### config.mk
export PLATFORM = ihp-sg13g2
export DESIGN_NAME = multireceive
export DESIGN_NICKNAME = d
export VERILOG_FILES = /design/src/rtl/multireceive_pkg.sv /design/src/rtl/multireceive_sync2.sv /design/src/rtl/multireceive.sv
export SDC_FILE = /design/constraint.sdc
export NUM_CORES = 1
export LEC_CHECK = 0
export BUFFER_PORTS_ARGS = -buffer_cell sg13g2_buf_2
export CELL_PAD_IN_SITES_DETAIL_PLACEMENT = 1
export CELL_PAD_IN_SITES_GLOBAL_PLACEMENT = 2
export CORE_ASPECT_RATIO = 1.2
export CORE_MARGIN = 20
export CORE_UTILIZATION = 35
export DETAILED_ROUTE_END_ITERATION = 7
export GPL_TIMING_DRIVEN = 0
export MAX_ROUTING_LAYER = Metal4
export PLACE_DENSITY = 0.8
export RECOVER_POWER = 50
export REMOVE_ABC_BUFFERS = 1
export SYNTH_ARGS = -nofsm -noshare
export SYNTH_HDL_FRONTEND = slang
export SYNTH_HIERARCHICAL = 1
export SYNTH_SLANG_ARGS = --single-unit
### constraint.sdc
create_clock -name hwclk -period 2.5 [get_ports hwclk]
set_input_delay 0.5 -clock hwclk [delete_from_list [all_inputs] [get_ports hwclk]]
set_output_delay 0.5 -clock hwclk [all_outputs]
set_load 0.01 [all_outputs]
### src/rtl/multireceive_pkg.sv
// Shared definitions for the digit-serial link (receiver side, shared with sender).
package multireceive_pkg;

    localparam int unsigned DIGIT_W     = 3;
    localparam int unsigned HOLD_CYCLES = 1200000;

    typedef enum logic [2:0] {
        IDLE,
        ARM,
        WAIT_HIGH,
        SETTLE,
        WAIT_LOW,
        COMPLETE,
        ERROR
    } state_t;

endpackage

### src/rtl/multireceive_sync2.sv
// Parameterised-width two-flop synchronizer with synchronous active-low clear.
module sync2 #(
    parameter int unsigned WIDTH = 1
) (
    input  logic             clk_i,
    input  logic             rst_ni,
    input  logic [WIDTH-1:0] d_i,
    output logic [WIDTH-1:0] q_o
);

    logic [WIDTH-1:0] meta_q;
    logic [WIDTH-1:0] sync_q;

    // Two back-to-back flops to resolve metastability on asynchronous inputs.
    always_ff @(posedge clk_i) begin
        if (!rst_ni) begin
            meta_q <= '0;
            sync_q <= '0;
        end else begin
            meta_q <= d_i;
            sync_q <= meta_q;
        end
    end

    assign q_o = sync_q;

endmodule

### src/rtl/multireceive.sv
// Receiver for the digit-serial keylock link: one 3-bit digit per control pulse,
// NUM_DIGITS digits per frame, with glitch filter and inter-edge timeout.
module multireceive
    import multireceive_pkg::*;
#(
    parameter int unsigned NUM_DIGITS     = 6,
    parameter int unsigned SETTLE_CYCLES  = 1000,
    parameter int unsigned TIMEOUT_CYCLES = 3600000,
    parameter int unsigned CNT_W          = 22
) (
    input  logic                          hwclk,
    input  logic                          rst_n,
    input  logic                          enabled,
    input  logic                          in0,
    input  logic                          in1,
    input  logic                          in2,
    input  logic                          controlIn,
    output logic [DIGIT_W*NUM_DIGITS-1:0] num,
    output logic                          valid,
    output logic                          done,
    output logic                          timeout_err
);

    localparam int unsigned    IDX_W        = $clog2(NUM_DIGITS + 1);
    localparam logic [IDX_W-1:0] LAST_IDX   = IDX_W'(NUM_DIGITS - 1);
    localparam logic [CNT_W-1:0] SETTLE_LAST  = CNT_W'(SETTLE_CYCLES - 1);
    localparam logic [CNT_W-1:0] TIMEOUT_LAST = CNT_W'(TIMEOUT_CYCLES - 1);

    logic [3:0]         sync_w;
    logic               ctrl_s;
    logic [DIGIT_W-1:0] data_s;
    logic               ctrl_prev_q;
    logic               rise;
    logic               fall;

    state_t                      state_q;
    logic [IDX_W-1:0]            idx_q;
    logic [CNT_W-1:0]            cnt_q;
    logic [DIGIT_W-1:0]          shadow_q [NUM_DIGITS];
    logic [DIGIT_W*NUM_DIGITS-1:0] shadow_flat;
    logic [DIGIT_W*NUM_DIGITS-1:0] num_q;
    logic                        valid_q;
    logic                        done_q;
    logic                        timeout_q;

    sync2 #(
        .WIDTH(4)
    ) u_sync (
        .clk_i  (hwclk),
        .rst_ni (rst_n),
        .d_i    ({controlIn, in2, in1, in0}),
        .q_o    (sync_w)
    );

    assign ctrl_s = sync_w[3];
    assign data_s = sync_w[2:0];
    assign rise   = ctrl_s & ~ctrl_prev_q;
    assign fall   = ~ctrl_s & ctrl_prev_q;

    // Pack shadow digits so the first received digit lands in the MS bits.
    always_comb begin
        shadow_flat = '0;
        for (int unsigned k = 0; k < NUM_DIGITS; k++) begin
            shadow_flat[DIGIT_W*(NUM_DIGITS-k)-1 -: DIGIT_W] = shadow_q[k];
        end
    end

    // Frame FSM with registered outputs; enabled=0 overrides every other event.
    always_ff @(posedge hwclk) begin
        if (!rst_n) begin
            state_q     <= IDLE;
            idx_q       <= '0;
            cnt_q       <= '0;
            ctrl_prev_q <= 1'b0;
            num_q       <= '0;
            valid_q     <= 1'b0;
            done_q      <= 1'b0;
            timeout_q   <= 1'b0;
            for (int unsigned k = 0; k < NUM_DIGITS; k++) shadow_q[k] <= '0;
        end else begin
            ctrl_prev_q <= ctrl_s;
            valid_q     <= 1'b0;
            if (!enabled) begin
                state_q   <= IDLE;
                idx_q     <= '0;
                cnt_q     <= '0;
                done_q    <= 1'b0;
                timeout_q <= 1'b0;
            end else begin
                case (state_q)
                    IDLE: state_q <= ARM;
                    ARM: begin
                        // A strobe already high when armed is stale; wait for it to drop.
                        if (!ctrl_s) begin
                            state_q <= WAIT_HIGH;
                            idx_q   <= '0;
                            cnt_q   <= '0;
                            for (int unsigned k = 0; k < NUM_DIGITS; k++) shadow_q[k] <= '0;
                        end
                    end
                    WAIT_HIGH: begin
                        if (rise) begin
                            state_q <= SETTLE;
                            cnt_q   <= '0;
                        end else if (idx_q != '0) begin
                            if (cnt_q == TIMEOUT_LAST) begin
                                state_q   <= ERROR;
                                timeout_q <= 1'b1;
                            end else begin
                                cnt_q <= cnt_q + 1'b1;
                            end
                        end
                    end
                    SETTLE: begin
                        if (!ctrl_s) begin
                            state_q <= WAIT_HIGH;
                            cnt_q   <= '0;
                        end else if (cnt_q == SETTLE_LAST) begin
                            for (int unsigned k = 0; k < NUM_DIGITS; k++) begin
                                if (idx_q == IDX_W'(k)) shadow_q[k] <= data_s;
                            end
                            state_q <= WAIT_LOW;
                            cnt_q   <= cnt_q + 1'b1;
                        end else begin
                            cnt_q <= cnt_q + 1'b1;
                        end
                    end
                    WAIT_LOW: begin
                        // Timeout keeps counting from the rising edge until the falling edge.
                        if (fall) begin
                            cnt_q <= '0;
                            idx_q <= idx_q + 1'b1;
                            if (idx_q == LAST_IDX) begin
                                state_q <= COMPLETE;
                                num_q   <= shadow_flat;
                                valid_q <= 1'b1;
                                done_q  <= 1'b1;
                            end else begin
                                state_q <= WAIT_HIGH;
                            end
                        end else if (cnt_q == TIMEOUT_LAST) begin
                            state_q   <= ERROR;
                            timeout_q <= 1'b1;
                        end else begin
                            cnt_q <= cnt_q + 1'b1;
                        end
                    end
                    COMPLETE: state_q <= COMPLETE;
                    ERROR:    state_q <= ERROR;
                    default:  state_q <= IDLE;
                endcase
            end
        end
    end

    assign num         = num_q;
    assign valid       = valid_q;
    assign done        = done_q;
    assign timeout_err = timeout_q;

endmodule

==> After elaboration in Yosys (flattened, before gate mapping) <==
Memory sizes are Yosys's and may differ from the RTL's. A register that Yosys moved wholly into a read port is not among the register bits.
Cells that the tools add are included.
Widths: inputs -> output; s select.
{ "classes": {"n_addsub": 2, "n_eq_ne": 20, "n_mux": 84, "n_bitwise": 16, "n_reduce_logical": 20} }
{ "ops": {"columns": ["op", "count"], "rows": [
  ["$mux 22", 6],
  ["$pmux 22 s4", 1],
  ["$mux 3", 22],
  ["$mux 1", 52],
  ["$add 22x1->22 const B", 1],
  ["$eq 22x10->1 const B", 1],
  ["$eq 22x22->1 const B", 1],
  ["$pmux 3 s7", 1],
  ["$eq 3x3->1 const B", 5],
  ["$eq 3x2->1 const B", 4],
  ["$or 1x1->1", 12],
  ["$reduce_and 3->1", 4],
  ["$reduce_and 4->1", 3],
  ["$ne 2x2->1 const B", 5],
  ["$eq 3x1->1 const B", 2],
  ["$logic_not 1->1", 6],
  ["$logic_not 3->1", 2],
  ["$ne 3x3->1 const B", 2],
  ["$pmux 3 s2", 1],
  ["$reduce_bool 2->1", 2],
  ["$reduce_bool 4->1", 1],
  ["$add 3x1->3 const B", 1],
  ["$reduce_bool 3->1", 1],
  ["$and 1x1->1", 2],
  ["3 further kinds", 4]
]} }
{ "word_totals": {"regBits": 40, "ram_bits": 18, "inputBits": 7, "out_inout_bits": 21, "word_cells": 152, "n_memories": 1} }
{ "mem_list": {"columns": ["memory", "words", "width", "rd", "rd_ports_with_merged_regs", "write_ports", "line_no", "rtl"], "rows": [
  ["shadow_q", 6, 3, 6, 6, 6, "multireceive.sv:39", "logic [DIGIT_W-1:0] shadow_q [NUM_DIGITS];"]
]} }

==> Logic depth before layout (Yosys ltp) <==
Gate-level depths: netlist of the first run.
{ "logic_depth": {"word_depth": 9, "mapped_depth": 10, "ltp_nobuf": 5} }

==> Cells and area by module <==
The synthesis of the first run kept the hierarchy.
{ "by_module_without_submodules": {"columns": ["module", "instances", "cells_each", "area_per_inst_um2", "seq_area_each_um2"], "rows": [
  ["multireceive", 1, 404, 7050.6, 3331.2],
  ["sync2", 1, 17, 471.7, 391.9]
]} }

==> Worst setup path before layout of the first run <==
Ideal clock, no wire load.
{ "synth_timing": {"path_kind": "input-to-reg", "startpoint": "in rst_n", "endpoint": "mem shadow_q[4][0]", "setup_ps": 122, "arrival_ps": 1292, "t_required_ps": 2378, "setup_slack_ps": 1086, "cell_stages": 5, "path_buffers": 0, "cell_sequence": "and2_1 -> nand3_1 -> nor4_2 -> and3_1 -> mux2_1"} }
{ "synth_rtl": {"columns": ["item", "line_no", "rtl"], "rows": [
  ["start, declared", "multireceive.sv:12", "input logic rst_n,"],
  ["end, declared", "multireceive.sv:39", null]
]} }

==> results of run 1 <==
==> through the flow <==
step                 util  cell area (um2)
finish              0.421             8710
global route        0.421             8710
floorplan               -             7600
global placement    0.379             7840
detailed placement  0.387             8000
CTS                 0.424             8770
==> cells in the final DEF (no fill, tap or decap), types with 2 or more instances in the layout <==
cell / netlist / layout
or2_1: 5 / 5
buf_1: 9 / 44
a221oi_1: 6 / 6
nand4_1: 14 / 14
a22oi_1: 5 / 5
buf_16: 2 / 16
o21ai_1: 13 / 13
nor4_1: 14 / 16
a21oi_1: 13 / 13
or3_1: 3 / 3
nand3_1: 16 / 16
xnor2_1: 8 / 8
tiehi: 2 / 76
nor2b_1: 5 / 5
nand2_1: 22 / 22
nor4_2: 4 / 2
and4_1: 5 / 5
xor2_1: 2 / 2
and3_1: 5 / 5
dfrbpq_1: 76 / 76
and2_1: 55 / 55
inv_1: 13 / 17
a21o_1: 2 / 2
nand2b_1: 6 / 6
buf_2: 11 / 5
or4_1: 3 / 3
nor3_1: 15 / 15
mux2_1: 36 / 36
nand3b_1: 6 / 6
nor2_1: 30 / 30
==> area by class of cell <==
cell class / count / area share
Sequential cell: 76 / 0.427
Multi-Input combinational cell: 297 / 0.371
Clock buffer: 17 / 0.0860
Tie cell: 76 / 0.0633
Timing Repair Buffer: 49 / 0.0419
Inverter: 13 / 0.00812
Clock inverter: 4 / 0.00250
==> path summary, 6_finish.rpt <==
kind	startpoint	to	slack, ns
hold / removal	u_sync/meta_q[1]$_SDFF_PN0_	u_sync/q_o[1]$_SDFF_PN0_	0.26
setup / recovery	rst_n	shadow_q[1][1]$_SDFFCE_PN0P_	0.43
setup reg to reg	idx_q[0]$_SDFFE_PN0P_	cnt_q[16]$_SDFFE_PN0P_	0.43
hold reg to reg	u_sync/meta_q[1]$_SDFF_PN0_	u_sync/q_o[1]$_SDFF_PN0_	0.26
==> synthesized netlist by cell type <==
master    count
nor2_1       30
a221oi_1      6
nand3_1      16
a21oi_1      13
buf_1         9
nand2_1      22
nand2b_1      6
a21o_1        2
nand3b_1      6
and3_1        5
and2_1       55
or4_1         3
nor4_1       14
inv_1        13
or2_1         5
tiehi         2
a22oi_1       5
o21ai_1      13
nor3_2        1
xor2_1        2
mux2_1       36
nor2b_1       5
buf_2        11
or3_1         3
mux2_2        1
buf_16        2
nor3_1       15
buf_4         6
a21oi_2       1
xnor2_1       8
nand4_1      14
nor2b_2       1
dfrbpq_1     76
buf_8         5
nor4_2        4
and4_1        5
==> registers in the layout (all words and copies together), names as in the netlist <==
| register | count |
|---|---|
| done | 1 |
| valid | 1 |
| u_sync/meta_q | 4 |
| state_q | 3 |
| timeout_err | 1 |
| num | 18 |
| shadow_q | 18 |
| idx_q | 3 |
| ctrl_prev_q | 1 |
| u_sync/q_o | 4 |
| cnt_q | 22 |
==> critical path: cells and delay by family <==
kind	cells	cell delay, ns
mux	1	0.20
simple gates	4	1.15
buf+inv	2	0.40
==> per-layer routing <==
layer | vias to the layer above | track usage | routed length, um
Metal1 | 1661 | - | -
Metal5 | - | - | 0
Metal3 | 43 | 0.0763 | 5200
Metal4 | 0 | 0 | 237
Metal2 | 1406 | 0.161 | 8290
==> report_power, final <==
part / switching [W] / internal [W] / total, W
clock: 0.000398 / 0.000961 / 0.00136
sequential: 0.00000511 / 0.00165 / 0.00166
combinational: 0.0000519 / 0.0000164 / 0.0000683
==> logic make-up (layout without fill, tap and decap cells) <==
logic type | count (synthesis) | count (layout) | synth area share
simple gates | 210 | 210 | 0.268
flops | 76 | 76 | 0.495
buf+inv | 46 | 83 | 0.0707
compound gates | 40 | 40 | 0.0555
mux | 37 | 37 | 0.0895
xor+xnor | 10 | 10 | 0.0193
other cells | 2 | 76 | 0.00193
==> metrics.md, run 1 <==
| Metric | Value |
|---|---|
| Outcome | `complete, but fails checks` |
| Violations in the final reports | `max-fanout violations` |
| Non-Filler Instances | `532` |
| Cts hold-fix bufs | `0` |
| TritonCTS clock tree | `done` |
| Pins over their fanout limit | `1` |
| Cell count after synthesis | `421` |
| Largest net degree at the start of global routing | `17` |
| Hold_ws | `0.259 ns` |
| Port Buffers | `27` |
| CTS Buffer Depth | `2` |
| GRT Resource Usage Total | `0.0789` |
| Ant diodes | `0` |
| FILL cells | `1421` |
| DRT antenna net count | `0` |
| Routed wire per std cell | `25.8 um` |
| Slew at the pin closest to its max-slew limit | `0.513 ns` |
| Floorplan row count | `41` |
| # DRC | `0` |
| Max FO, Critical Path | `8` |
| Syn_area_per_cell | `17.9 um2` |
| Die width | `174 um` |
| Multi-input gate area | `3230 um2` |
| Die area | `34900 um2` |
| Global placer's final weighted congestion | `0.599` |
| Hold depth | `1` |
| Hold Path Class | `flop to flop` |
| Cell repeated most along the worst path | `buf_1` |
| Die height | `201 um` |
| HPWL after detailed placement | `10500 um` |
| CP Cell Sequence | `buf_1, buf_1, and2_1, nand3_1, nor4_1, nand3b_1, mux2_1` |
| Synth unique cells | `36` |
| Initial Util | `0.364` |
| Layout cell share with drive strength beyond 1 | `0.0526` |
| Fmax | `482 MHz` |
| Clock latency on the worst-skew pair | `0.30 ns` |
| Post-CTS Resized | `0` |
| Final worst slack | `0.427 ns` |
| Vias/cell | `5.85` |
| WP data required | `2.67 ns` |
| Core Footprint | `20700 um2` |
| Reg2Reg Depth | `8` |
| Pwr Density | `354 nW/um2` |
| Setup Fix Bufs, Post-CTS | `0` |
| Synth top area share | `0.495` |
| Setup violators final | `0` |
| Top post-synthesis cells by area | `dfrbpq_1, mux2_1, and2_1, nor2_1, nand2_1` |
| VDD IR max | `7210 uV` |
| Critical Path Start Type | `input port` |
| Syn. warnings | `6` |
| Register area share after synthesis | `0.495` |
| Root Buffer | `buf_8` |
| Final Skew | `0.00893 ns` |
| Post-Route WL | `13700 um` |
| Max Cap Viol | `0` |
| First-pass GRT wire length | `22200 um` |
| Area grow syn2layout | `15.8%` |
| Arr. time, crit path | `2.25 ns` |
| Clock Sinks | `76` |
| Final #Nets | `537` |
| Tmin final | `2.07 ns` |
| Final Power | `0.00309 W` |
| Pre-antenna DRT Iters | `4` |
| Grt ovf | `0` |
| Unrepaired setup endpoints after global routing | `no` |
| Seq cells post-synth | `76` |
| Tapcell Cnt | `0` |
| Fin crit share | `0.829` |
| Initial drt markers | `135` |
| Initial antenna violation count | `0` |
| Pleak | `742 nW` |
| Number of vias in the routed layout | `3110` |
| Slew margin rel. | `0.795` |
| CP Capture Type | `flop` |
| I/O pins | `28` |
| Leading area contributor after synthesis | `dfrbpq_1` |
| H-tree Lvls | `4` |
| Crit path largest cell delay | `0.47 ns` |
| FF/Latch Area | `3720 um2` |
| Clk slew on worst S/H paths | `0.03 ns` |
| Slew Limit Fails | `0` |
| Crit path kind | `input port to flop` |
| Slowest CP cell | `nor4_1` |
| Cell area after synthesis | `7520 um2` |
| Setup TNS | `0 ns` |
| Worst slack, placed | `0.330 ns` |
| Vias in the first global route | `3365` |
| Endpoints failing hold | `0` |
| Placed Cells | `511` |
| Total CTS buffers | `17` |
(Power assumes the default switching activity.)
==> run 2: changes to the inputs <==
ABC_AREA = 1   (was default)
PLACE_DENSITY = 0.83   (was 0.8)
clock period = 2 ns   (was 2.5 ns; I/O delays follow)
==> metrics.md, run 2 <==
| Metric | Value |
|---|---|
| Outcome | `complete, but fails checks` |
| Violations in the final reports | `max-fanout violations` |
| Hold_sp | `u_sync/meta_q[1]$_SDFF_PN0_` |
| Cts hold-fix bufs | `0` |
| R2R setup slack | `0.24 ns` |
| VDD IR max | `8600 uV` |
| Clock latency on the worst-skew pair | `0.30 ns` |
| WP data required | `2.17 ns` |
| Final Skew | `0.00868 ns` |
| Synth top area share | `0.572` |
| Syn_area_per_cell | `15.5 um2` |
| Main synth FF type | `dfrbpq_1` |
| Post-Route Utilization | `0.455` |
| Unrepaired setup endpoints after global routing | `no` |
| Root Buffer | `buf_8` |
| Power Internal | `0.00329 W` |
| DRT antenna net count | `0` |
| First-pass GRT wire length | `18700 um` |
| Non-Filler Instances | `558` |
| Tapcell Cnt | `0` |
| Synth unique cells | `23` |
| Slew margin rel. | `0.865` |
| Tmin final | `1.76 ns` |
| Grt ovf | `0` |
| Initial antenna violation count | `0` |
| Gate power share | `0.024` |
| Vias/cell | `5.39` |
| CP Capture Type | `flop` |
| Post-Route WL | `11800 um` |
| HPWL after detailed placement | `8970 um` |
| Number of vias in the routed layout | `3007` |
| End of the worst register-to-register path | `cnt_q[20]$_SDFFE_PN0P_` |
| Endpoints failing hold | `0` |
| Final #Nets | `563` |
| Register area share after synthesis | `0.572` |
| Fin crit share | `0.878` |
| Crit path largest cell delay | `0.23 ns` |
| Die height | `189 um` |
| Top post-synthesis cells by area | `dfrbpq_1, o21ai_1, inv_1, nand2_1, a21oi_1` |
| Vias in the first global route | `3045` |
| TritonCTS clock tree | `done` |
| Arr. time, crit path | `1.93 ns` |
| Switching power of the nets | `0.000574 W` |
| CP Cell Sequence | `nor2_1, nor2_1, nor2_1, nand3_1, buf_1, nor3_2, nand4_1, nor3_2, and2_1, nor2_1, nor2_2` |
| Initial drt markers | `114` |
| Slew Limit Fails | `0` |
| I/O pins | `28` |
| Routed wire per std cell | `21.2 um` |
| FF/Latch Area | `3720 um2` |
| Cell count after synthesis | `421` |
| Cell area after synthesis | `6510 um2` |
| CTS Buffer Depth | `2` |
| Hold Path Class | `flop to flop` |
| Slowest CP cell | `dfrbpq_1` |
| Syn. warnings | `6` |
| Placed Cells | `528` |
| Core Footprint | `17900 um2` |
| Reg2Reg Depth | `11` |
| Critical Path Start Type | `flop` |
| Layout cell share with drive strength beyond 1 | `0.0502` |
| FILL cells | `1268` |
| Pins over their fanout limit | `1` |
| Setup violators final | `0` |
| Pwr Density | `476 nW/um2` |
| Multi-input gate area | `2300 um2` |
| Clk slew on worst S/H paths | `0.03 ns` |
| Max Cap Viol | `0` |
| Die area | `31200 um2` |
| Biggest register | `cnt_q` |
| Ant diodes | `0` |
| Crit path kind | `flop to flop` |
| Max FO, Critical Path | `8` |
| Top post-synthesis cells by count | `dfrbpq_1, inv_1, nand2_1` |
| Worst flop-to-flop path startpoint | `state_q[0]$_SDFFE_PN0P_` |
| Slew at the pin closest to its max-slew limit | `0.337 ns` |
| Most frequent cells in the layout | `inv_1, dfrbpq_1, tiehi, nand2_1, buf_1` |
| # DRC | `0` |
| Total CTS buffers | `17` |
| Pleak | `591 nW` |
| Clock Sinks | `76` |
| Port Buffers | `27` |
| Seq pwr share | `0.537` |
| Post-Layout Inst Area | `8130 um2` |
| Largest net degree at the start of global routing | `17` |
| GRT Resource Usage Total | `0.0735` |
| Floorplan row count | `38` |
| Global placer's final weighted congestion | `0.566` |
| Seq cells post-synth | `76` |
| Final Power | `0.00387 W` |
| DP Area | `7330 um2` |
| Clock power frac | `0.440` |
| Area grow syn2layout | `24.9%` |
| Die width | `165 um` |
| Initial Util | `0.365` |
| Max reg flops | `22` |
| Count leader, synth | `dfrbpq_1` |
| Worst Hold End | `u_sync/q_o[1]$_SDFF_PN0_` |
| Switching Share | `0.148` |
| H-tree Lvls | `4` |
| Hold depth | `2` |
| Fmax | `569 MHz` |
| Leading area contributor after synthesis | `dfrbpq_1` |
| Pre-antenna DRT Iters | `5` |
| Cell repeated most along the worst path | `nor2_1` |
run 2: kinds of logic after synthesis:
| kind of cell | Yosys count | share of synthesized area |
|---|---|---|
| other | 2 | 0.00223 |
| XOR/XNOR | 1 | 0.00223 |
| AO/OA/AOI/OAI | 92 | 0.135 |
| flip-flops | 76 | 0.572 |
| AND/OR/NAND/NOR | 168 | 0.217 |
| buffers and inverters | 82 | 0.0719 |
run 2: how the worst max path moves through the flow:
stage,slack [ns],to,startpoint,cells after the start
finish,0.24,cnt_q[20]$_SDFFE_PN0P_,state_q[0]$_SDFFE_PN0P_,11
global route,0.03,cnt_q[13]$_SDFFE_PN0P_,state_q[0]$_SDFFE_PN0P_,9
CTS,0.07,cnt_q[9]$_SDFFE_PN0P_,state_q[0]$_SDFFE_PN0P_,9
detailed placement,-0.12,cnt_q[9]$_SDFFE_PN0P_,rst_n,9
global placement,-0.31,cnt_q[9]$_SDFFE_PN0P_,rst_n,5
floorplan,0.54,cnt_q[20]$_SDFFE_PN0P_,cnt_q[0]$_SDFFE_PN0P_,9
run 2: power groups by stage:
stage,clock (W),sequential [W],combinational [W]
final,0.00170,0.00208,0.0000912
after global routing,0.00181,0.00208,0.000105
after CTS,0.00174,0.00208,0.0000856
after detailed placement,0,0.00209,0.0000848
after global placement,0,0.00209,0.0000781
after floorplan,0,0.00209,0.0000535
run 2: layout make-up:
type | instances | share of cell area
Clock buffer | 17 | 0.0922
Clock inverter | 4 | 0.00268
Inverter | 72 | 0.0482
Multi-Input combinational cell | 261 | 0.283
Sequential cell | 76 | 0.458
Tie cell | 76 | 0.0679
Timing Repair Buffer | 52 | 0.0478
run 2: through the flow:
step	setup WS [ns]	hold slack (ns)	TNS [ns]
3_3_place_gp	-0.314	0.245	-3.71
3_5_place_dp	-0.123	0.247	-0.833
5_1_grt	0.0297	0.233	0
2_1_floorplan	0.537	0.239	0
4_1_cts	0.0696	0.232	0
6_report	0.244	0.246	0
run 2: layer usage:
metal,vias up,GRT usage,routed length [um]
Metal2,1313,0.147,7160
Metal3,44,0.0734,4440
Metal4,0,0,249
Metal5,-,-,0
Metal1,1650,-,-
run 2: what timing repair did:
action	CTS	global route
setup buffers	0	9
endpoints found under the setup margin	0	8
gates resized for setup	0	1
run 2: worst max-delay path, delay by kind of cell (launching register included):
kind | cells | cell delay (ns)
AND/OR/NAND/NOR | 10 | 1.21
flip-flops | 1 | 0.23
buffers and inverters | 1 | 0.20
==> run 3: changes to the inputs <==
ABC_AREA = default   (was 1)
PLACE_DENSITY = 0.8   (was 0.83)
clock period = 1.64 ns   (was 2 ns; I/O delays follow)
==> metrics.md, run 3 (synthesized netlist as in run 1, its figures left out) <==
| Metric | Value |
|---|---|
| Outcome | `complete, but fails checks` |
| Violations in the final reports | `max-fanout violations` |
| Wire length on Metal2 | `8420 um` |
| Port Buffers | `27` |
| Initial Util | `0.364` |
| Die area | `34900 um2` |
| Tmin final | `1.52 ns` |
| Total CTS buffers | `17` |
| Largest net degree at the start of global routing | `17` |
| Die height | `201 um` |
| Core Footprint | `20700 um2` |
| Arr. time, crit path | `1.69 ns` |
| Setup violators final | `0` |
| Layout cell share with drive strength beyond 1 | `0.0874` |
| Pins over their fanout limit | `1` |
| Post-Route Utilization | `0.428` |
| Number of vias in the routed layout | `3151` |
| Wire length on Metal3 | `5250 um` |
| # DRC | `0` |
| Slew at the pin closest to its max-slew limit | `0.482 ns` |
| Final #Nets | `543` |
| Tapcell Cnt | `0` |
| Hold_ws | `0.190 ns` |
| Initial antenna violation count | `0` |
| Top Metal Used | `Metal4` |
| Ant diodes | `0` |
| Clk slew on worst S/H paths | `0.03 ns` |
| Floorplan row count | `41` |
| Pre-antenna DRT Iters | `4` |
| Endpoints failing hold | `0` |
| Hold Path Class | `input port to flop` |
| Initial drt markers | `116` |
| Crit path kind | `flop to flop` |
| Routed wire per std cell | `25.8 um` |
| CP delay by family, top | `simple AND/OR/NAND/NOR gates` |
| Most frequent cells in the layout | `tiehi, dfrbpq_1, and2_1, buf_1, mux2_1` |
| Final Skew | `0.00958 ns` |
| Slew Limit Fails | `0` |
| Area grow syn2layout | `17.6%` |
| Crit path largest cell delay | `0.20 ns` |
| Post-Route WL | `13900 um` |
| Max FO, Critical Path | `8` |
| Commonest non-fill, non-tap cell in the layout | `tiehi` |
| CP Capture Type | `flop` |
| FILL cells | `1406` |
| Pwr Density | `532 nW/um2` |
| WP data required | `1.82 ns` |
| Clock Sinks | `76` |
| CP bufs+invs | `2` |
| CP Cell Sequence | `buf_1, nor2b_2, nand3_1, nor4_2, buf_8, and3_1, mux2_1` |
| GRT Resource Usage Total | `0.0792` |
| Fin crit share | `0.924` |
| Max reg flops | `22` |
| Root Buffer | `buf_8` |
| H-tree Lvls | `4` |
| DRT antenna net count | `0` |
| I/O pins | `28` |
| Metal4 WL | `239 um` |
| Die width | `174 um` |
| Vias/cell | `5.86` |
| Clock latency on the worst-skew pair | `0.30 ns` |
| CTS Buffer Depth | `2` |
| Max Cap Viol | `0` |
| First-pass GRT wire length | `22200 um` |
| TritonCTS clock tree | `done` |
| Fmax | `660 MHz` |
| Slew margin rel. | `0.808` |
| Pleak | `737 nW` |
| Slowest CP cell | `buf_1` |
| VDD IR max | `3910 uV` |
| Vias in the first global route | `3371` |
| Cts hold-fix bufs | `0` |
| Global placer's final weighted congestion | `0.599` |
| Grt ovf | `0` |
| HPWL after detailed placement | `10500 um` |
| Biggest register | `cnt_q` |
| Critical Path Start Type | `flop` |
## run 3: area by class of cell
type,count,area [um2],share of cell area
clock buffer,17,749,0.0847
tie,76,552,0.0623
timing repair buffer,55,459,0.0519
inverter,13,70.8,0.00800
clock inverter,4,21.8,0.00246
sequential,76,3720,0.421
multi-input combinational,297,3270,0.370
## run 3: path summary, 6_finish.rpt
check	end	cells past startpoint	from	slack, ns
worst max-delay path	shadow_q[4][0]$_SDFFCE_PN0P_	7	state_q[0]$_SDFFE_PN0P_	0.12
worst min-delay path	u_sync/meta_q[2]$_SDFF_PN0_	2	in2	0.19
worst max register to register	shadow_q[4][0]$_SDFFCE_PN0P_	7	state_q[0]$_SDFFE_PN0P_	0.12
worst min register to register	u_sync/q_o[1]$_SDFF_PN0_	1	u_sync/meta_q[1]$_SDFF_PN0_	0.26
## run 3: layer usage
metal / GRT usage / vias to the layer above
Metal3: 0.0762 / 50
Metal4: 0 / 0
Metal5: - / -
Metal2: 0.162 / 1426
Metal1: - / 1675
## run 3: worst register-to-register path: cells and delay by family (launching register included)
family	cells	stage delay (ns)
buffers and inverters	2	0.32
flip-flops	1	0.19
multiplexers	1	0.18
AND/OR/NAND/NOR	4	0.73
## run 3: where the power goes
part | internal, W | switching [W] | total, W
Combinational | 0.0000270 | 0.0000802 | 0.000107
Sequential | 0.00252 | 0.00000824 | 0.00253
Clock | 0.00146 | 0.000606 | 0.00207
## run 3: timing repair
item | in CTS | in global routing
pin swaps | 5 | 6
setup buffers | 4 | 3
gates resized for setup | 9 | 6
hold endpoints to repair | 0 | 0
gates cloned | 0 | 0
endpoints found under the setup margin | 39 | 48
## run 3: through the flow
stage | std cells | power (W) | setup TNS (ns) | instance area [um2] | worst slack (ns)
4_1_cts | 536 | 0.00475 | 0 | 8840 | 0.000128
2_1_floorplan | 462 | 0.00261 | 0 | 7600 | 0.0992
6_report | 538 | 0.00471 | 0 | 8850 | 0.125
5_1_grt | 538 | 0.00484 | -0.112 | 8850 | -0.0253
3_3_place_gp | 489 | 0.00264 | -17.49 | 7840 | -0.674
3_5_place_dp | 511 | 0.00266 | -13.13 | 8000 | -0.407
